This run uses the IHP SG13G2 PDK with a modified .lib file. The gates' delay, capacitance and power values were changed, so the results differ from those of the original IHP SG13G2. The other PDK files (.lef, .gds, wire RC) are unchanged.

--- src/rtl/uart_tx_scheduler_if.sv ---
// Byte-request and serial-line bundle for uart_tx_scheduler.
// master = requester/baud side, slave = scheduler side.
interface uart_tx_scheduler_if #(
    parameter int DBIT = 8
);
    logic            s_tick;
    logic            req0_valid;
    logic [DBIT-1:0] req0_data;
    logic            req0_ready;
    logic            req1_valid;
    logic [DBIT-1:0] req1_data;
    logic            req1_ready;
    logic            tx;
    logic            busy;
    logic            grant_id;
    logic            tx_done_tick;

    modport master (
        output s_tick, req0_valid, req0_data, req1_valid, req1_data,
        input  req0_ready, req1_ready, tx, busy, grant_id, tx_done_tick
    );

    modport slave (
        input  s_tick, req0_valid, req0_data, req1_valid, req1_data,
        output req0_ready, req1_ready, tx, busy, grant_id, tx_done_tick
    );
endinterface

--- src/rtl/uart_tx_scheduler.sv ---
// Two-requester round-robin UART transmitter: arbitrates in IDLE, then
// serialises start/data(LSB first)/stop paced by the s_tick oversampling strobe.
module uart_tx_scheduler #(
    parameter int DBIT    = 8,
    parameter int OS      = 16,
    parameter int SB_TICK = 16
) (
    input  logic                  clk,
    input  logic                  rst,
    uart_tx_scheduler_if.slave    bus
);
    localparam int TMAX = (OS > SB_TICK) ? OS : SB_TICK;
    localparam int TW   = (TMAX > 1) ? $clog2(TMAX) : 1;
    localparam int BW   = (DBIT > 1) ? $clog2(DBIT) : 1;

    typedef enum logic [1:0] {IDLE, START, DATA, STOP} state_t;

    state_t          state_q;
    logic [TW-1:0]   tick_q;
    logic [BW-1:0]   bit_q;
    logic [DBIT-1:0] shreg_q;
    logic            tx_q;
    logic            grant_q;
    logic            last_q;
    logic            done_q;

    logic            gnt1;
    logic            ready0;
    logic            ready1;
    logic            os_end;
    logic            sb_end;
    logic [DBIT-1:0] shreg_sh;

    // Tie goes to whoever did not own the previous frame; readies are masked during reset.
    always_comb begin
        gnt1     = bus.req1_valid && (!bus.req0_valid || !last_q);
        ready0   = !rst && (state_q == IDLE) && bus.req0_valid && !gnt1;
        ready1   = !rst && (state_q == IDLE) && gnt1;
        os_end   = bus.s_tick && (tick_q == TW'(OS - 1));
        sb_end   = bus.s_tick && (tick_q == TW'(SB_TICK - 1));
        shreg_sh = shreg_q >> 1;
    end

    always_ff @(posedge clk or posedge rst) begin
        if (rst) begin
            state_q <= IDLE;
            tick_q  <= '0;
            bit_q   <= '0;
            shreg_q <= '0;
            tx_q    <= 1'b1;
            grant_q <= 1'b0;
            last_q  <= 1'b1;
            done_q  <= 1'b0;
        end else begin
            done_q <= 1'b0;
            case (state_q)
                IDLE: begin
                    if (ready0 || ready1) begin
                        shreg_q <= ready1 ? bus.req1_data : bus.req0_data;
                        grant_q <= ready1;
                        last_q  <= ready1;
                        tick_q  <= '0;
                        bit_q   <= '0;
                        tx_q    <= 1'b0;
                        state_q <= START;
                    end
                end
                START: begin
                    if (os_end) begin
                        tick_q  <= '0;
                        tx_q    <= shreg_q[0];
                        state_q <= DATA;
                    end else if (bus.s_tick) begin
                        tick_q <= tick_q + TW'(1);
                    end
                end
                DATA: begin
                    if (os_end) begin
                        tick_q <= '0;
                        if (bit_q == BW'(DBIT - 1)) begin
                            tx_q    <= 1'b1;
                            state_q <= STOP;
                        end else begin
                            shreg_q <= shreg_sh;
                            bit_q   <= bit_q + BW'(1);
                            tx_q    <= shreg_sh[0];
                        end
                    end else if (bus.s_tick) begin
                        tick_q <= tick_q + TW'(1);
                    end
                end
                STOP: begin
                    if (sb_end) begin
                        tick_q  <= '0;
                        done_q  <= 1'b1;
                        state_q <= IDLE;
                    end else if (bus.s_tick) begin
                        tick_q <= tick_q + TW'(1);
                    end
                end
                default: state_q <= IDLE;
            endcase
        end
    end

    assign bus.req0_ready   = ready0;
    assign bus.req1_ready   = ready1;
    assign bus.tx           = tx_q;
    assign bus.busy         = (state_q != IDLE);
    assign bus.grant_id     = grant_q;
    assign bus.tx_done_tick = done_q;
endmodule

--- src/flat_wrapper.sv ---
// flat-port wrapper written by rule: the top's interface ports become plain ports
module uart_tx_scheduler_flat 
#(
    parameter int DBIT    = 8,
    parameter int OS      = 16,
    parameter int SB_TICK = 16
)
  (clk, rst, bus_s_tick, bus_req0_valid, bus_req0_data, bus_req1_valid, bus_req1_data, bus_req0_ready, bus_req1_ready, bus_tx, bus_busy, bus_grant_id, bus_tx_done_tick);
  uart_tx_scheduler_if #(.DBIT(DBIT)) bus_i ();
  input  logic clk;
  input  logic rst;
  input wire logic [$bits(bus_i.s_tick)-1:0] bus_s_tick;
  input wire logic [$bits(bus_i.req0_valid)-1:0] bus_req0_valid;
  input wire logic [$bits(bus_i.req0_data)-1:0] bus_req0_data;
  input wire logic [$bits(bus_i.req1_valid)-1:0] bus_req1_valid;
  input wire logic [$bits(bus_i.req1_data)-1:0] bus_req1_data;
  output wire logic [$bits(bus_i.req0_ready)-1:0] bus_req0_ready;
  output wire logic [$bits(bus_i.req1_ready)-1:0] bus_req1_ready;
  output wire logic [$bits(bus_i.tx)-1:0] bus_tx;
  output wire logic [$bits(bus_i.busy)-1:0] bus_busy;
  output wire logic [$bits(bus_i.grant_id)-1:0] bus_grant_id;
  output wire logic [$bits(bus_i.tx_done_tick)-1:0] bus_tx_done_tick;
  assign bus_i.s_tick = bus_s_tick;
  assign bus_i.req0_valid = bus_req0_valid;
  assign bus_i.req0_data = bus_req0_data;
  assign bus_i.req1_valid = bus_req1_valid;
  assign bus_i.req1_data = bus_req1_data;
  assign bus_req0_ready = bus_i.req0_ready;
  assign bus_req1_ready = bus_i.req1_ready;
  assign bus_tx = bus_i.tx;
  assign bus_busy = bus_i.busy;
  assign bus_grant_id = bus_i.grant_id;
  assign bus_tx_done_tick = bus_i.tx_done_tick;
  uart_tx_scheduler #(.DBIT(DBIT), .OS(OS), .SB_TICK(SB_TICK)) u_core (.clk(clk), .rst(rst), .bus(bus_i));
endmodule
--- config.mk ---
export PLATFORM = ihp-sg13g2
export DESIGN_NAME = uart_tx_scheduler_flat
export DESIGN_NICKNAME = d
export VERILOG_FILES = /design/src/rtl/uart_tx_scheduler_if.sv /design/src/rtl/uart_tx_scheduler.sv /design/src/flat_wrapper.sv
export SDC_FILE = /design/constraint.sdc
export NUM_CORES = 1
export LEC_CHECK = 0
export ABC_AREA = 0
export BUFFER_PORTS_ARGS = -buffer_cell sg13g2_buf_2
export CAP_MARGIN = 25
export CORE_MARGIN = 24
export CORE_UTILIZATION = 50
export CTS_BUF_LIST = sg13g2_buf_4 sg13g2_buf_8
export DETAILED_ROUTE_END_ITERATION = 12
export LIB_FILES = /design/modified/sg13g2_stdcell_typ_1p20V_25C.lib
export PLACE_DENSITY = 0.86
export SYNTH_ARGS = -nofsm -noshare
export SYNTH_HDL_FRONTEND = slang
export SYNTH_SLANG_ARGS = --single-unit
--- constraint.sdc ---
create_clock -name clk -period 1.22 [get_ports clk]
set_clock_uncertainty 0.15 [all_clocks]
set_input_delay 0.183 -clock clk [delete_from_list [all_inputs] [get_ports clk]]
set_output_delay 0.183 -clock clk [all_outputs]
set_load 0.005 [all_outputs]
--- ihp-sg13g2_excerpts/config.mk ---
# Some lines of ihp-sg13g2/config.mk
# The design's config.mk overrides what is set with ?=.
export DONT_USE_CELLS += \
sg13g2_lgcp_1 \
sg13g2_sighold \
sg13g2_slgcp_1 \
sg13g2_dfrbp_2
export IO_PLACER_V ?= Metal2
export IO_PLACER_H ?= Metal3
export MIN_ROUTING_LAYER    ?= Metal2
export MAX_ROUTING_LAYER    ?= Metal5
--- ihp-sg13g2_excerpts/tech.lef ---
# Some lines of ihp-sg13g2/lef/sg13g2_tech.lef
LAYER Metal2
  TYPE ROUTING ;
  DIRECTION VERTICAL ;
  PITCH 0.48 ;
  WIDTH 0.20 ;
END Metal2
LAYER Metal3
  TYPE ROUTING ;
  DIRECTION HORIZONTAL ;
  PITCH 0.42 ;
  WIDTH 0.20 ;
END Metal3
LAYER Metal4
  TYPE ROUTING ;
  DIRECTION VERTICAL ;
  PITCH 0.48 ;
  WIDTH 0.20 ;
END Metal4
LAYER Metal5
  TYPE ROUTING ;
  DIRECTION HORIZONTAL ;
  PITCH 0.42 ;
  WIDTH 0.20 ;
END Metal5
# Some lines of ihp-sg13g2/lef/sg13g2_stdcell.lef
SITE CoreSite
  CLASS CORE ;
  SIZE 0.48 BY 3.78 ;
END CoreSite
--- ihp-sg13g2_excerpts/setRC.tcl ---
# Some lines of ihp-sg13g2/setRC.tcl
# Resistance in kohm and capacitance in pF, per um of wire. Final timing uses extracted values instead.
set_layer_rc -layer Metal2 -resistance 2.53519E-03 -capacitance 1.69121E-04
set_layer_rc -layer Metal3 -resistance 1.54329E-03 -capacitance 1.82832E-04
set_layer_rc -layer Metal4 -resistance 6.31424E-04 -capacitance 1.66454E-04
set_layer_rc -layer Metal5 -resistance 6.84051E-04 -capacitance 8.57431E-05
set_wire_rc -signal -resistance 2.07259E-03 -capacitance 1.73072E-04
set_wire_rc -clock -resistance 2.48603E-03 -capacitance 1.44812E-04
--- ihp-sg13g2_excerpts/modified/cells.lib ---
/* modified .lib (not the original values) */
/* An excerpt, not the whole library; the values are the modified ones that the flow read. Cells:
   for some kinds of gate, the type with the most instances after synthesis (run 1). Some cells of
   the worst setup path after synthesis (run 1) are included. Delay tables are given for some arcs
   of that path, cut to the rows and columns near its slews and loads. Of an arc's conditions, only
   those that set its delay on the path are kept. The other tables are samples, cut to their first
   index points. Everything else is left out. */
/* /design/modified/sg13g2_stdcell_typ_1p20V_25C.lib (modified) */
library (sg13g2_stdcell_typ_1p20V_25C) {
  delay_model : table_lookup;
  capacitive_load_unit (1,pf);
  leakage_power_unit : "1pW";
  time_unit : "1ns";
  voltage_unit : "1V";
  nom_voltage : 1.2;
  power_lut_template (POWER_7x7ds1) {
    variable_1 : input_transition_time;
    variable_2 : total_output_net_capacitance;
  }
  lu_table_template (TIMING_DELAY_7x7ds1) {
    variable_1 : input_net_transition;
    variable_2 : total_output_net_capacitance;
  }
  power_lut_template (passive_POWER_7x1ds1) {
    variable_1 : input_transition_time;
  }
  cell (sg13g2_a21oi_1) {
    area : 9.072;
    cell_leakage_power : 92.7264;
    pin (Y) {
      direction : "output";
      function : "!((A1*A2)+B1)";
      internal_power () {
        related_pin : "B1";
        rise_power (POWER_7x7ds1) {
          index_1 ("0.0186, 0.0966");
          index_2 ("0.001, 0.0234");
          values ( \
            "0.00280007, 0.00335874", \
            "0.00272585, 0.00304801" \
          );
        }
      }
    }
    pin (A1) {
      direction : "input";
      capacitance : 0.00283308;
    }
    pin (A2) {
      direction : "input";
      capacitance : 0.00286652;
    }
    pin (B1) {
      direction : "input";
      capacitance : 0.00270559;
    }
  }
  cell (sg13g2_a21oi_2) {
    area : 14.5152;
    pin (Y) {
      direction : "output";
      function : "!((A1*A2)+B1)";
      timing () {
        related_pin : "B1";
        timing_sense : negative_unate;
        timing_type : combinational;
        when : "(A1 * !A2)";
        cell_fall (TIMING_DELAY_7x7ds1) {
          index_1 ("0.0186, 0.0966, 0.174, 0.3294");
          index_2 ("0.001, 0.0468");
          values ( \
            "0.0232471, 0.0857354", \
            "0.0457764, 0.139186", \
            "0.0577609, 0.179083", \
            "0.072247, 0.238755" \
          );
        }
      }
    }
    pin (A1) {
      direction : "input";
      capacitance : 0.00546426;
    }
    pin (A2) {
      direction : "input";
      capacitance : 0.00571546;
    }
    pin (B1) {
      direction : "input";
      capacitance : 0.0053017;
    }
  }
  cell (sg13g2_and2_1) {
    area : 9.072;
    cell_leakage_power : 70.1811;
    pin (X) {
      direction : "output";
      function : "(A*B)";
      timing () {
        related_pin : "A";
        timing_sense : positive_unate;
        timing_type : combinational;
        cell_rise (TIMING_DELAY_7x7ds1) {
          index_1 ("0.0186, 0.0966");
          index_2 ("0.001, 0.0234");
          values ( \
            "0.105413, 0.21478", \
            "0.156595, 0.26751" \
          );
        }
      }
    }
    pin (A) {
      direction : "input";
      capacitance : 0.00274596;
    }
    pin (B) {
      direction : "input";
      capacitance : 0.00273901;
    }
  }
  cell (sg13g2_buf_8) {
    area : 23.5872;
    cell_leakage_power : 519.518;
    pin (X) {
      direction : "output";
      function : "A";
      timing () {
        related_pin : "A";
        timing_sense : positive_unate;
        timing_type : combinational;
        cell_fall (TIMING_DELAY_7x7ds1) {
          index_1 ("0.0186, 0.0966, 0.174, 0.3294");
          index_2 ("0.001, 0.1872");
          values ( \
            "0.0769098, 0.156872", \
            "0.122242, 0.20368", \
            "0.152423, 0.236502", \
            "0.196022, 0.286064" \
          );
        }
      }
    }
    pin (A) {
      direction : "input";
      capacitance : 0.00925104;
    }
  }
  cell (sg13g2_dfrbpq_1) {
    area : 48.9888;
    cell_leakage_power : 505.411;
    pin (Q) {
      direction : "output";
      function : "IQ";
      timing () {
        related_pin : "CLK";
        timing_sense : non_unate;
        timing_type : rising_edge;
        cell_fall (TIMING_DELAY_7x7ds1) {
          index_1 ("0.0186, 0.0966");
          index_2 ("0.001, 0.0234");
          values ( \
            "0.138857, 0.188206", \
            "0.172705, 0.222168" \
          );
        }
      }
    }
    pin (CLK) {
      direction : "input";
      capacitance : 0.00354519;
      internal_power () {
        rise_power (passive_POWER_7x1ds1) {
          index_1 ("0.0186, 0.0966");
          values ( \
            "0.00740136, 0.00714254" \
          );
        }
      }
    }
    pin (D) {
      direction : "input";
      capacitance : 0.00181711;
    }
    pin (RESET_B) {
      direction : "input";
      capacitance : 0.00651092;
    }
    ff (IQ,IQN) {
      clear : "RESET_B'";
      clocked_on : "CLK";
      next_state : "D";
    }
  }
  cell (sg13g2_inv_1) {
    area : 5.4432;
    cell_leakage_power : 27.7214;
    pin (Y) {
      direction : "output";
      function : "!(A)";
      timing () {
        related_pin : "A";
        timing_sense : negative_unate;
        timing_type : combinational;
        cell_rise (TIMING_DELAY_7x7ds1) {
          index_1 ("0.0186, 0.0966");
          index_2 ("0.001, 0.0234");
          values ( \
            "0.0176856, 0.0730113", \
            "0.0342567, 0.109546" \
          );
        }
      }
    }
    pin (A) {
      direction : "input";
      capacitance : 0.00378503;
    }
  }
  cell (sg13g2_mux2_1) {
    area : 18.144;
    cell_leakage_power : 169.974;
    pin (X) {
      direction : "output";
      function : "(!S*A0)+(S*A1)";
      timing () {
        related_pin : "A1";
        timing_sense : positive_unate;
        timing_type : combinational;
        cell_fall (TIMING_DELAY_7x7ds1) {
          index_1 ("0.0186, 0.0966");
          index_2 ("0.001, 0.0234, 0.039");
          values ( \
            "0.15422, 0.273111, 0.332763", \
            "0.204593, 0.325055, 0.385017" \
          );
        }
      }
    }
    pin (A0) {
      direction : "input";
      capacitance : 0.00314202;
    }
    pin (A1) {
      direction : "input";
      capacitance : 0.00325961;
    }
    pin (S) {
      direction : "input";
      capacitance : 0.00570685;
    }
  }
  cell (sg13g2_nand2_1) {
    area : 7.2576;
    cell_leakage_power : 69.0588;
    pin (Y) {
      direction : "output";
      function : "!(A*B)";
      timing () {
        related_pin : "A";
        timing_sense : negative_unate;
        timing_type : combinational;
        cell_rise (TIMING_DELAY_7x7ds1) {
          index_1 ("0.0186, 0.0966");
          index_2 ("0.001, 0.0234, 0.039");
          values ( \
            "0.0195375, 0.0746999, 0.111883", \
            "0.0375868, 0.111381, 0.14989" \
          );
        }
      }
      internal_power () {
        related_pin : "B";
        rise_power (POWER_7x7ds1) {
          index_1 ("0.0186, 0.0966, 0.174");
          index_2 ("0.001, 0.0234");
          values ( \
            "0.00166879, 0.00179501", \
            "0.00153828, 0.00167855", \
            "0.00163781, 0.0016258" \
          );
        }
      }
    }
    pin (A) {
      direction : "input";
      capacitance : 0.00328996;
    }
    pin (B) {
      direction : "input";
      capacitance : 0.00339506;
    }
  }
  cell (sg13g2_nor2_1) {
    area : 7.2576;
    cell_leakage_power : 67.168;
    pin (Y) {
      direction : "output";
      function : "!(A+B)";
    }
    pin (A) {
      direction : "input";
      capacitance : 0.00264539;
    }
    pin (B) {
      direction : "input";
      capacitance : 0.00253958;
    }
  }
  cell (sg13g2_nor2b_2) {
    area : 12.7008;
    pin (Y) {
      direction : "output";
      function : "!(A+!B_N)";
      timing () {
        related_pin : "B_N";
        timing_sense : positive_unate;
        timing_type : combinational;
        cell_rise (TIMING_DELAY_7x7ds1) {
          index_1 ("0.0966, 0.174");
          index_2 ("0.001, 0.0468");
          values ( \
            "0.146896, 0.31768", \
            "0.178706, 0.350489" \
          );
        }
      }
    }
    pin (A) {
      direction : "input";
      capacitance : 0.00493434;
    }
    pin (B_N) {
      direction : "input";
      capacitance : 0.00233201;
    }
  }
  cell (sg13g2_o21ai_1) {
    area : 9.072;
    cell_leakage_power : 101.312;
    pin (Y) {
      direction : "output";
      function : "!((A1+A2)*B1)";
      timing () {
        related_pin : "A1";
        timing_sense : negative_unate;
        timing_type : combinational;
        cell_rise (TIMING_DELAY_7x7ds1) {
          index_1 ("0.0186, 0.0966, 0.174");
          index_2 ("0.001, 0.0234, 0.039");
          values ( \
            "0.0989254, 0.330968, 0.489856", \
            "0.141115, 0.378927, 0.538235", \
            "0.168548, 0.419972, 0.579863" \
          );
        }
      }
    }
    pin (A1) {
      direction : "input";
      capacitance : 0.00333783;
    }
    pin (A2) {
      direction : "input";
      capacitance : 0.00330719;
    }
    pin (B1) {
      direction : "input";
      capacitance : 0.00317753;
    }
  }
  cell (sg13g2_or2_1) {
    area : 9.072;
    cell_leakage_power : 65.4901;
    pin (X) {
      direction : "output";
      function : "(A+B)";
      timing () {
        related_pin : "A";
        timing_sense : positive_unate;
        timing_type : combinational;
        cell_rise (TIMING_DELAY_7x7ds1) {
          index_1 ("0.0186, 0.0966");
          index_2 ("0.001, 0.0234, 0.039");
          values ( \
            "0.0546757, 0.118671, 0.160801", \
            "0.0907245, 0.155227, 0.197409" \
          );
        }
      }
    }
    pin (A) {
      direction : "input";
      capacitance : 0.00303656;
    }
    pin (B) {
      direction : "input";
      capacitance : 0.00282546;
    }
  }
  cell (sg13g2_xnor2_1) {
    area : 14.5152;
    cell_leakage_power : 114.913;
    pin (Y) {
      direction : "output";
      function : "!(A^B)";
      timing () {
        related_pin : "A";
        timing_sense : non_unate;
        timing_type : combinational;
        cell_rise (TIMING_DELAY_7x7ds1) {
          index_1 ("0.0186, 0.0966");
          index_2 ("0.001, 0.0234, 0.039");
          values ( \
            "0.0576599, 0.1976, 0.292928", \
            "0.0868541, 0.231698, 0.327412" \
          );
        }
      }
    }
    pin (A) {
      direction : "input";
      capacitance : 0.00607153;
    }
    pin (B) {
      direction : "input";
      capacitance : 0.00549537;
    }
  }
}
(results with the modified .lib)
# Cells and area after synthesis (run 1), for the excerpt's cell types
# cell_type n area_um2
set synth_cell_usage {}
lappend synth_cell_usage {dfrbpq_1 21 1028.8}
lappend synth_cell_usage {nand2_1 17 123.4}
lappend synth_cell_usage {a21oi_1 12 108.9}
lappend synth_cell_usage {inv_1 11 59.9}
lappend synth_cell_usage {nor2_1 5 36.3}
lappend synth_cell_usage {o21ai_1 4 36.3}
lappend synth_cell_usage {buf_8 3 70.8}
lappend synth_cell_usage {mux2_1 3 54.4}
lappend synth_cell_usage {xnor2_1 2 29.0}
lappend synth_cell_usage {a21oi_2 1 14.5}
lappend synth_cell_usage {nor2b_2 1 12.7}
lappend synth_cell_usage {and2_1 1 9.1}
lappend synth_cell_usage {or2_1 1 9.1}
lappend synth_cell_usage {{other types (12)} 37 449.9}
lappend synth_cell_usage {total 119 2043.0}

# Slew, load and delay along the worst setup path after synthesis (run 1)
# No wires, ideal clock.
dict set report synth_launch {
  path_kind {register to register}
  launch_clock_arrival_ns 0.0000
}
# cell_type arc edges input_slew_ns fanout load_cap_pF arc_delay_ns t_out_ns
set synth_arcs {}
lappend synth_arcs {dfrbpq_1 {CLK -> Q} {rise -> fall} 0.0000 1 0.0091 0.1486 0.1486}
lappend synth_arcs {buf_8 {A -> X} {fall -> fall} 0.0339 9 0.0282 0.0976 0.2462}
lappend synth_arcs {nor3_2 {B -> Y} {fall -> rise} 0.0325 3 0.0094 0.1348 0.3810}
lappend synth_arcs {nor2b_2 {B_N -> Y} {rise -> rise} 0.1234 7 0.0212 0.2333 0.6142}
lappend synth_arcs {a21oi_2 {B1 -> Y} {rise -> fall} 0.1328 10 0.0363 0.1334 0.7476}
lappend synth_arcs {buf_8 {A -> X} {fall -> fall} 0.1491 10 0.0271 0.1544 0.9020}
lappend synth_arcs {mux2_1 {A1 -> X} {fall -> fall} 0.0375 1 0.0018 0.1708 1.0728}
dict set report synth_path_end {
  arrival_ns 1.0728
  required_time_ns 0.9538
  slack_ns -0.1190
}

(results with the modified .lib)
==> impl_metrics.env, run 1 <==
export IMPL_outcome="complete, but fails checks"
export IMPL_violations="setup timing"
export IMPL_synth_cell_types=25
export IMPL_power_frac_comb_pct=40.3
export IMPL_cts_tree="done"
export IMPL_firstDrtPassIters=4
export IMPL_synth_top_area_share_pct=50.36
export IMPL_fin_area_um2=2720
export IMPL_critPathRequiredTime_ns=1.20
export IMPL_cts_hold_buf=0
export IMPL_vias=1075
export IMPL_drive_above_1_share_pct=31.05
export IMPL_globalplace_congestion=0.5300
export IMPL_rows=16
export IMPL_path_max_fanout=4
export IMPL_synth_mux_area_share_pct=2.664
export IMPL_grt_pass1_wl_um=6847
export IMPL_power_frac_seq_pct=45.0
export IMPL_tightest_slew_ns=0.1780
export IMPL_area_growth_pct=33.13
export IMPL_p_int_w=0.001450
export IMPL_swShare_pct=32.22
export IMPL_avgSynthCellArea_um2=17.17
export IMPL_setup_viol=17
export IMPL_ys_warn_count=1
export IMPL_core_um2=3861
export IMPL_io_buffers=26
export IMPL_grt_pass1_vias=1099
export IMPL_seq_area_frac_synth_pct=50.36
export IMPL_cts_htree_levels=2
export IMPL_ys_top_cells_by_area="dfrbpq_1, a21o_1, nand2_1, a21oi_1, a221oi_1"
export IMPL_setup_ws_ns=-0.1274
export IMPL_syn_inst=119
export IMPL_tap_cells=0
export IMPL_ir_worst_vdd_v=0.009352
export IMPL_grt_util_all_layers_pct=4.976
export IMPL_metal4WireLength_um=194
export IMPL_power_density_nw_per_um2=786.4
export IMPL_finalCritPeriodShare_pct=110.4
export IMPL_postRouteAntennaNets=0
export IMPL_crit_path_end_kind="flop"
export IMPL_die_w_um=111.9
export IMPL_cts_buffers=5
export IMPL_drc=0
export IMPL_synth_comb_area_leader="compound AO/OA/AOI/OAI gates"
export IMPL_max_clock_path_buffers=2
export IMPL_nNetsFinal=210
export IMPL_synthXorXnorAreaFrac_pct=2.842
export IMPL_start_util_pct=52.91
export IMPL_p_leak_nw=79.13
export IMPL_wl_per_cell_um=22.76
export IMPL_start_kind="flop"
export IMPL_synth_seq_cells=21
export IMPL_power_w=0.002139
export IMPL_clk_pin_slew_ns=0.06
export IMPL_rsz0062_at_grt="yes"
export IMPL_placed_area_um2=2502
export IMPL_criticalPathCategory="flop to flop"
export IMPL_grt_max_degree=9
export IMPL_drv_cap=0
export IMPL_grt_overflow_total=0
export IMPL_fanout_violations=0
export IMPL_fin_crit_ns=1.347
export IMPL_rrSetupSlack_ns=-0.13
export IMPL_die_y_um=111.9
export IMPL_max_freq_mhz=742.2
export IMPL_place_hpwl_um=3306
export IMPL_worst_skew_pair_late_latency_ns=0.24
export IMPL_finalHoldViolCount=0
export IMPL_dr_first_iter_drc_count=86
export IMPL_synth_compound_area_share_pct=19.54
export IMPL_p_sw_w=0.0006891
export IMPL_die_area_um2=12530
export IMPL_cts_sinks=21
export IMPL_clkPwrFrac_pct=14.7
export IMPL_synthSimpleGateAreaFrac_pct=16.79
export IMPL_diodes=0
export IMPL_max_slew_margin_pct=92.90
export IMPL_fillerInstances=181
export IMPL_fin_cells=190
export IMPL_synth_flop_cell="dfrbpq_1"
export IMPL_finalMaxSlewViolations=0
export IMPL_cts_root_buf="buf_4"
export IMPL_via_per_inst=5.658
export IMPL_wl_um=4324
export IMPL_ioPinCount=27
export IMPL_yosysTopAreaCell="dfrbpq_1"
export IMPL_syn_cell_area_um2=2043
export IMPL_antenna_found_initial=0
export IMPL_dp_cells=174
export IMPL_cp_arrival_ns=1.33
export IMPL_syn_nets=140
export IMPL_dr_wl_metal3_um=1800
export IMPL_wl_metal2_um=2329
export IMPL_hold_path_class="input port to flop"
-- state kept, by name, summed over array words and instances, names as in the netlist --
name / cells
u_core.bit_q: 3
u_core.bus.grant_id: 1
u_core.bus.tx: 1
u_core.bus.tx_done_tick: 1
u_core.last_q: 1
u_core.shreg_q: 8
u_core.state_q: 2
u_core.tick_q: 4
-- power by group through the flow --
| stage | sequential (W) | clock [W] | combinational (W) |
|---|---|---|---|
| final | 0.000962 | 0.000315 | 0.000862 |
| after CTS | 0.000963 | 0.000318 | 0.000820 |
| after floorplan | 0.000949 | 0 | 0.000521 |
| after detailed placement | 0.000974 | 0 | 0.000750 |
| after global routing | 0.000984 | 0.000344 | 0.000956 |
| after global placement | 0.000964 | 0 | 0.000720 |
-- cells in the mapped netlist (all sizes together) (3+ instances only) --
library cell  count
a21o             10
a21oi            13
a221oi            7
buf               5
dfrbpq           21
inv              12
mux2              3
nand2            17
nand3             4
nand3b            3
nor2              5
nor2b             4
o21ai             4
-- cell type report --
class	count	area [um^2]	share of cell area, %
Inverter	12	67.13	2.468
Multi-Input combinational cell	81	878.2	32.29
Timing Repair Buffer	68	653.2	24.02
Sequential cell	21	1032	37.96
Clock buffer	5	72.58	2.668
Clock inverter	3	16.33	0.6004
-- worst paths after layout --
kind | startpoint | endpoint | depth (start not counted)
worst max register to register | u_core.state_q[1] | u_core.bit_q[2] | 7
worst min-delay path | bus_req0_valid | u_core.last_q | 3
min in group asynchronous | rst | u_core.last_q | 3
worst max-delay path | u_core.state_q[1] | u_core.bit_q[2] | 7
worst min register to register | u_core.bit_q[2] | u_core.bit_q[2] | 2
max in group asynchronous | rst | u_core.shreg_q[4] | 4
-- layout by cell type (no fill, tap or decap), drive strengths merged --
cell    synthesis  layout
nor2b           4       4
xnor2           2       2
mux2            3       3
xor2            2       2
o21ai           4       4
nand3           4       4
nand2b          2       2
nor2            5       5
a221oi          7       7
a21oi          13      13
nand3b          3       3
nor3            2       2
or2             1       1
a22oi           1       1
nand2          17      17
buf             5      73
a21o           10      10
and2            1       1
dfrbpq         21      21
inv            12      15
-- worst max-delay path, cell delays in order, from the launching register on --
cell and delay [ns]:
dfrbpq_2 0.19, nor3_2 0.16, nor2b_2 0.22, a21oi_2 0.09
buf_2 0.14, buf_1 0.10, nand3b_1 0.11, a21oi_1 0.09
-- what timing repair did --
item | CTS | global route
gates resized for setup | 7 | 8
pin swaps | 10 | 8
setup endpoints to repair | 17 | 20
setup buffers | 4 | 5
endpoints found under the hold margin | 0 | 0
-- kinds of logic (layout without fill, tap and decap cells) --
logic type      Yosys count  after routing
compound gates           35             35
mux                       3              3
flops                    21             21
simple gates             39             39
buf+inv                  17             88
xor+xnor                  4              4
-- routing by layer --
metal	GRT usage [%]	up-vias	share of wire, %
Metal5	0	-	0
Metal4	0.1151	0	4.5
Metal3	7.277	31	42
Metal2	13.27	479	54
Metal1	-	565	-
-- through the flow --
| step | worst slack (ns) | util (%) | setup TNS, ns | hold slack [ns] |
|---|---|---|---|---|
| final | -0.1274 | 70.44 | -1.373 | 0.04071 |
| after detailed placement | -0.1994 | 64.80 | -2.254 | 0.1223 |
| after global routing | -0.2253 | 70.44 | -3.071 | 0.05199 |
| after floorplan | -0.09541 | - | -0.9257 | 0.1093 |
| after CTS | -0.1016 | 69.08 | -1.000 | 0.02287 |
| after global placement | -0.1347 | 64.80 | -1.326 | 0.1138 |
Note: power is estimated with default switching activity, not from simulation.
==> run 2, diff against run 1 <==
Settings changed: SETUP_SLACK_MARGIN from default to 0.1.
(results with the modified .lib)
==> impl_metrics.env, run 2 (synthesized netlist as in run 1, its figures left out) <==
export IMPL_cts_tree="done"
export IMPL_final_cell_mix="buf_1, buf_2, dfrbpq_1"
export IMPL_start_kind="flop"
export IMPL_worst_skew_pair_late_latency_ns=0.24
export IMPL_wl_per_cell_um=22.01
export IMPL_grt_pass1_vias=1151
export IMPL_drc=0
export IMPL_place_hpwl_um=3202
export IMPL_die_w_um=111.9
export IMPL_diodes=0
export IMPL_finalMaxSlewViolations=0
export IMPL_clk_pin_slew_ns=0.06
export IMPL_core_um2=3861
export IMPL_cts_hold_buf=0
export IMPL_io_buffers=26
export IMPL_final_common_cell="buf_1"
export IMPL_dr_first_iter_drc_count=95
export IMPL_via_per_inst=5.490
export IMPL_grt_overflow_total=0
export IMPL_start_util_pct=52.91
export IMPL_reg_top3="u_core.shreg_q (8), u_core.tick_q (4), u_core.bit_q (3)"
export IMPL_slowest_delay_ns=0.18
export IMPL_ir_worst_vdd_v=0.007099
export IMPL_max_slew_margin_pct=89.79
export IMPL_tap_cells=0
export IMPL_largest_reg_flops=8
export IMPL_grt_pass1_wl_um=7135
export IMPL_cp_cell_sequence="nor3_2 > nand3_1 > inv_2 > buf_8 > buf_1 > buf_2"
export IMPL_criticalPathCategory="flop to output port"
export IMPL_setup_ws_ns=-0.1498
export IMPL_path_max_fanout=4
export IMPL_rsz0062_at_grt="yes"
export IMPL_globalplace_congestion=0.4947
export IMPL_finalCritPeriodShare_pct=112.3
export IMPL_setup_viol=17
export IMPL_cts_htree_levels=2
export IMPL_max_clock_path_buffers=2
export IMPL_tightest_slew_ns=0.2561
export IMPL_nNetsFinal=220
export IMPL_critPathRequiredTime_ns=0.89
export IMPL_outcome="complete, but fails checks"
export IMPL_drv_cap=0
export IMPL_die_y_um=111.9
export IMPL_violations="setup timing"
export IMPL_cpMaxStageDelayCell="dfrbpq_2"
export IMPL_rows=16
export IMPL_area_growth_pct=35.97
export IMPL_fanout_violations=0
export IMPL_firstDrtPassIters=4
export IMPL_grt_max_degree=9
export IMPL_fin_crit_ns=1.370
export IMPL_wl_um=4402
export IMPL_max_freq_mhz=730.0
export IMPL_fin_setup_tns_ns=-1.554
export IMPL_crit_path_end_kind="output port"
export IMPL_cts_root_buf="buf_4"
export IMPL_ioPinCount=27
export IMPL_drive_above_1_share_pct=30.00
export IMPL_cts_sinks=21
export IMPL_regMostFlops="u_core.shreg_q"
export IMPL_cp_arrival_ns=1.04
export IMPL_grt_util_all_layers_pct=5.216
export IMPL_fin_area_um2=2778
export IMPL_finalHoldViolCount=0
export IMPL_hold_path_class="input port to flop"
export IMPL_placed_area_um2=2491
export IMPL_die_area_um2=12530
export IMPL_vias=1098
export IMPL_postRouteAntennaNets=0
export IMPL_p_leak_nw=75.62
export IMPL_power_density_nw_per_um2=780.5
export IMPL_antenna_found_initial=0
export IMPL_cts_buffers=5
## run 2: changes by cell type in the layout (fill, tap and decap cells not counted), sizes merged
cell  delta
buf     +10
## run 2: critical path: cells and delay by family, from the launching register on
kind	cells	cell delay, ns
buffers and inverters	4	0.32
DFF	1	0.18
and+or+nand+nor	2	0.29
## run 2: final timing paths
| path | from | to | slack (ns) | depth (start not counted) |
|---|---|---|---|---|
| min | bus_req0_data[0] | u_core.shreg_q[0] | 0.06 | 4 |
| max reg2reg | u_core.state_q[1] | u_core.shreg_q[7] | -0.14 | 8 |
| max | u_core.state_q[1] | bus_req1_ready | -0.15 | 6 |
| min reg2reg | u_core.bus.tx | u_core.bus.tx | 0.14 | 2 |
| min in group asynchronous | rst | u_core.state_q[1] | 0.23 | 2 |
| max in group asynchronous | rst | u_core.bit_q[0] | 0.52 | 3 |
## run 2: through the flow
| stage | instances | hold WS (ns) | setup WS [ns] | power (W) | utilization, % |
|---|---|---|---|---|---|
| floorplan | 119 | 0.1093 | -0.09541 | 0.001471 | - |
| finish | 200 | 0.06149 | -0.1498 | 0.002168 | 71.95 |
| global placement | 176 | 0.1181 | -0.1510 | 0.001679 | 64.52 |
| detailed placement | 176 | 0.1263 | -0.1927 | 0.001720 | 64.52 |
| global route | 200 | 0.06952 | -0.2519 | 0.002326 | 71.95 |
| CTS | 197 | 0.05964 | -0.1417 | 0.002139 | 71.24 |
## run 2: cell type report
type / instances / area [um^2]
inverter: 12 / 67.13
clock buffer: 5 / 72.58
fill: 172 / 1083
clock inverter: 3 / 16.33
sequential: 21 / 1032
multi-input combinational: 81 / 887.2
timing repair buffer: 78 / 702.2
## run 2: per-layer routing
layer | routed length (um) | part of all wire (%) | track usage, %
Metal5 | 0 | 0 | 0
Metal4 | 192 | 4.4 | 0.2301
Metal3 | 1785 | 41 | 7.625
Metal2 | 2424 | 55 | 13.81
## run 2: where the power goes
part / internal, W / switching (W) / total (W)
clock: 0.000135 / 0.000179 / 0.000314
sequential: 0.000858 / 0.0000970 / 0.000955
combinational: 0.000471 / 0.000428 / 0.000899
## run 2: what timing repair did
action | 4_1_cts | 5_1_grt
gates resized for setup | 18 | 2
setup buffers | 13 | 3
gates cloned | 0 | 0
pin swaps | 9 | 3
hold endpoints to repair | 0 | 0
endpoints found under the setup margin | 20 | 24
==> run 3, diff against run 2 <==
Settings changed: ABC_AREA 0 to 1, CORE_AREA from default to 24 24 87 90, CORE_MARGIN 24 to default, CORE_UTILIZATION 50 to default, DIE_AREA from default to 0 0 111 114, PLACE_DENSITY 0.86 to 0.92.
Clock period 1.22 ns to 1.6 ns, I/O delays scaled along.
(results with the modified .lib)
==> impl_metrics.env, run 3 <==
export IMPL_syn_inst=167
export IMPL_grtUsagemetal2_pct=15.97
export IMPL_finalHoldViolCount=0
export IMPL_dp_cells=199
export IMPL_grt_overflow_total=0
export IMPL_regMostFlops="u_core.shreg_q"
export IMPL_syn_cell_area_um2=2268
export IMPL_antenna_found_initial=0
export IMPL_max_clock_path_buffers=2
export IMPL_firstDrtPassIters=4
export IMPL_cts_tree="done"
export IMPL_power_density_nw_per_um2=610.4
export IMPL_die_y_um=114
export IMPL_path_max_fanout=4
export IMPL_crit_path_end_kind="output port"
export IMPL_clk_pin_slew_ns=0.06
export IMPL_cts_hold_buf=0
export IMPL_hp_start="bus_s_tick"
export IMPL_avgSynthCellArea_um2=13.58
export IMPL_globalplace_congestion=0.4762
export IMPL_reg_top3="u_core.shreg_q (8), u_core.tick_q (4), u_core.bit_q (3)"
export IMPL_grt_busiest_layer="Metal2"
export IMPL_grt_pass1_vias=1130
export IMPL_p_leak_nw=79.91
export IMPL_power_frac_comb_pct=37.5
export IMPL_ioPinCount=27
export IMPL_post_cts_setup_buffer_count=0
export IMPL_grt_use_metal4_pct=0
export IMPL_synthTopCellsByCount="nand2_1, nand3_1, dfrbpq_1"
export IMPL_rr_startpoint="u_core.tick_q[0]"
export IMPL_drc=0
export IMPL_slowest_delay_ns=0.22
export IMPL_diodes=0
export IMPL_core_um2=3803
export IMPL_rows=16
export IMPL_yosysTopAreaCell="dfrbpq_1"
export IMPL_critPathRequiredTime_ns=1.21
export IMPL_outcome="completed"
export IMPL_final_common_cell="nand2_1"
export IMPL_place_hpwl_um=3633
export IMPL_synth_cell_types=16
export IMPL_fillerInstances=185
export IMPL_setup_ws_ns=0.2907
export IMPL_area_growth_pct=14.64
export IMPL_setup_viol=0
export IMPL_power_frac_seq_pct=47.3
export IMPL_crit_top_cell="inv_1"
export IMPL_max_slew_margin_pct=86.04
export IMPL_cp_startpoint="u_core.state_q[0]"
export IMPL_cts_root_buf="buf_4"
export IMPL_nNetsFinal=227
export IMPL_cts_buffers=5
export IMPL_vias=1186
export IMPL_die_w_um=111
export IMPL_criticalPathCategory="flop to output port"
export IMPL_wl_per_cell_um=21.50
export IMPL_cts_htree_levels=2
export IMPL_ir_worst_vdd_v=0.005709
export IMPL_fin_crit_ns=1.309
export IMPL_ys_warn_count=1
export IMPL_p_sw_w=0.0006048
export IMPL_grt_max_degree=9
export IMPL_dr_first_iter_drc_count=110
export IMPL_fin_setup_tns_ns=0
export IMPL_via_per_inst=5.729
export IMPL_grt_util_all_layers_pct=5.275
export IMPL_place_ws_ns=0.2259
export IMPL_postRouteAntennaNets=0
export IMPL_synthXorXnorAreaFrac_pct=0.6400
export IMPL_yosys_cell_count_top_type="nand2_1"
export IMPL_swShare_pct=38.11
export IMPL_finalMaxSlewViolations=0
export IMPL_finalCritPeriodShare_pct=81.83
export IMPL_start_util_pct=59.64
export IMPL_cp_cell_sequence="inv_4 > nand3_1 > inv_2 > nand2_2 > inv_1 > nand2_1 > inv_1 > buf_2"
export IMPL_largest_reg_flops=8
export IMPL_cp_arrival_ns=0.92
export IMPL_multi_input_area_um2=1032
export IMPL_drive_above_1_share_pct=22.22
export IMPL_clkPwrFrac_pct=15.2
export IMPL_fin_cells=207
export IMPL_post_cts_resized=0
export IMPL_rsz0062_at_grt="no"
export IMPL_synth_comb_area_leader="simple AND/OR/NAND/NOR gates"
export IMPL_synth_mux_area_share_pct=0
export IMPL_synth_flop_cell="dfrbpq_1"
export IMPL_p_int_w=0.0009821
export IMPL_synth_compound_area_share_pct=3.520
export IMPL_worst_skew_pair_late_latency_ns=0.25
export IMPL_drv_cap=0
export IMPL_cpMaxStageDelayCell="dfrbpq_1"
export IMPL_seq_area_um2=1029
export IMPL_ff2ff_path_depth=9
export IMPL_syn_nets=188
export IMPL_final_cell_mix="nand2_1, nand3_1, buf_2"
export IMPL_io_buffers=26
export IMPL_cts_sinks=21
export IMPL_synthSimpleGateAreaFrac_pct=41.36
export IMPL_seq_area_frac_synth_pct=45.36
export IMPL_utilization_pct=68.37
export IMPL_tightest_slew_ns=0.3499
export IMPL_hold_depth=3
export IMPL_start_kind="flop"
export IMPL_metal3_usage_pct=6.479
export IMPL_grt_pass1_wl_um=7401
export IMPL_wl_um=4450
export IMPL_synth_top_area_share_pct=45.36
export IMPL_synth_seq_cells=21
export IMPL_hold_path_class="input port to flop"
export IMPL_tap_cells=0
export IMPL_ys_top_cells_by_area="dfrbpq_1, nand2_1, nand3_1, nand2b_1, inv_1"
export IMPL_max_freq_mhz=763.8
export IMPL_fanout_violations=0
export IMPL_die_area_um2=12650
==> run 3: changes by cell type after synthesis, sizes merged, moves of 7 or more <==
| cell | delta |
|---|---|
| inv | +10 |
| nand2 | +39 |
| a21o | -8 |
| nand2b | +9 |
| a221oi | -7 |
| nand3 | +35 |
| a21oi | -9 |
==> run 3: worst paths after layout <==
kind	to	slack (ns)
min reg2reg	u_core.bus.tx	0.12
max	bus_req0_ready	0.29
max in group asynchronous	u_core.last_q	0.48
max reg2reg	u_core.bit_q[0]	0.33
min in group asynchronous	u_core.shreg_q[1]	0.39
min	u_core.bus.tx_done_tick	0.04
==> run 3: stage by stage <==
| stage | total power, W | cell area (um^2) | hold slack (ns) |
|---|---|---|---|
| after floorplan | 0.001180 | 2268 | 0.09022 |
| final | 0.001587 | 2600 | 0.04098 |
| after detailed placement | 0.001345 | 2511 | 0.1067 |
| after global placement | 0.001308 | 2511 | 0.1005 |
| after global routing | 0.001705 | 2600 | 0.04143 |
| after CTS | 0.001587 | 2600 | 0.04125 |
==> run 3: power by group through the flow <==
stage                     clock, W  combinational [W]  sequential, W
final                     0.000241           0.000596       0.000750
after global routing      0.000270           0.000667       0.000769
after CTS                 0.000245           0.000593       0.000750
after detailed placement         0           0.000589       0.000756
after global placement           0           0.000559       0.000749
after floorplan                  0           0.000446       0.000734
==> run 3: layer usage <==
metal,part of all wire (%),wire [um]
Metal2,63,2804
Metal3,35,1554
Metal4,2.0,91
Metal5,0,0
==> run 3: worst max-delay path: cells and delay by family (launching register included) <==
kind                   cells  cell delay, ns
buffers and inverters      5            0.28
flip-flops                 1            0.22
AND/OR/NAND/NOR            3            0.19
==> run 3: final cells by class <==
| type | count | area share, % |
|---|---|---|
| clock inverter | 3 | 0.6281 |
| sequential | 21 | 39.57 |
| timing repair buffer | 36 | 11.93 |
| inverter | 22 | 5.373 |
| clock buffer | 5 | 2.791 |
| multi-input combinational | 120 | 39.71 |
==> run 3: cells by family (layout without fill, tap and decap cells) <==
kind of cell / Yosys count / count (layout)
AND/OR/NAND/NOR: 111 / 111
XOR/XNOR: 1 / 1
flip-flops: 21 / 21
buffers and inverters: 26 / 66
AO/OA/AOI/OAI: 8 / 8
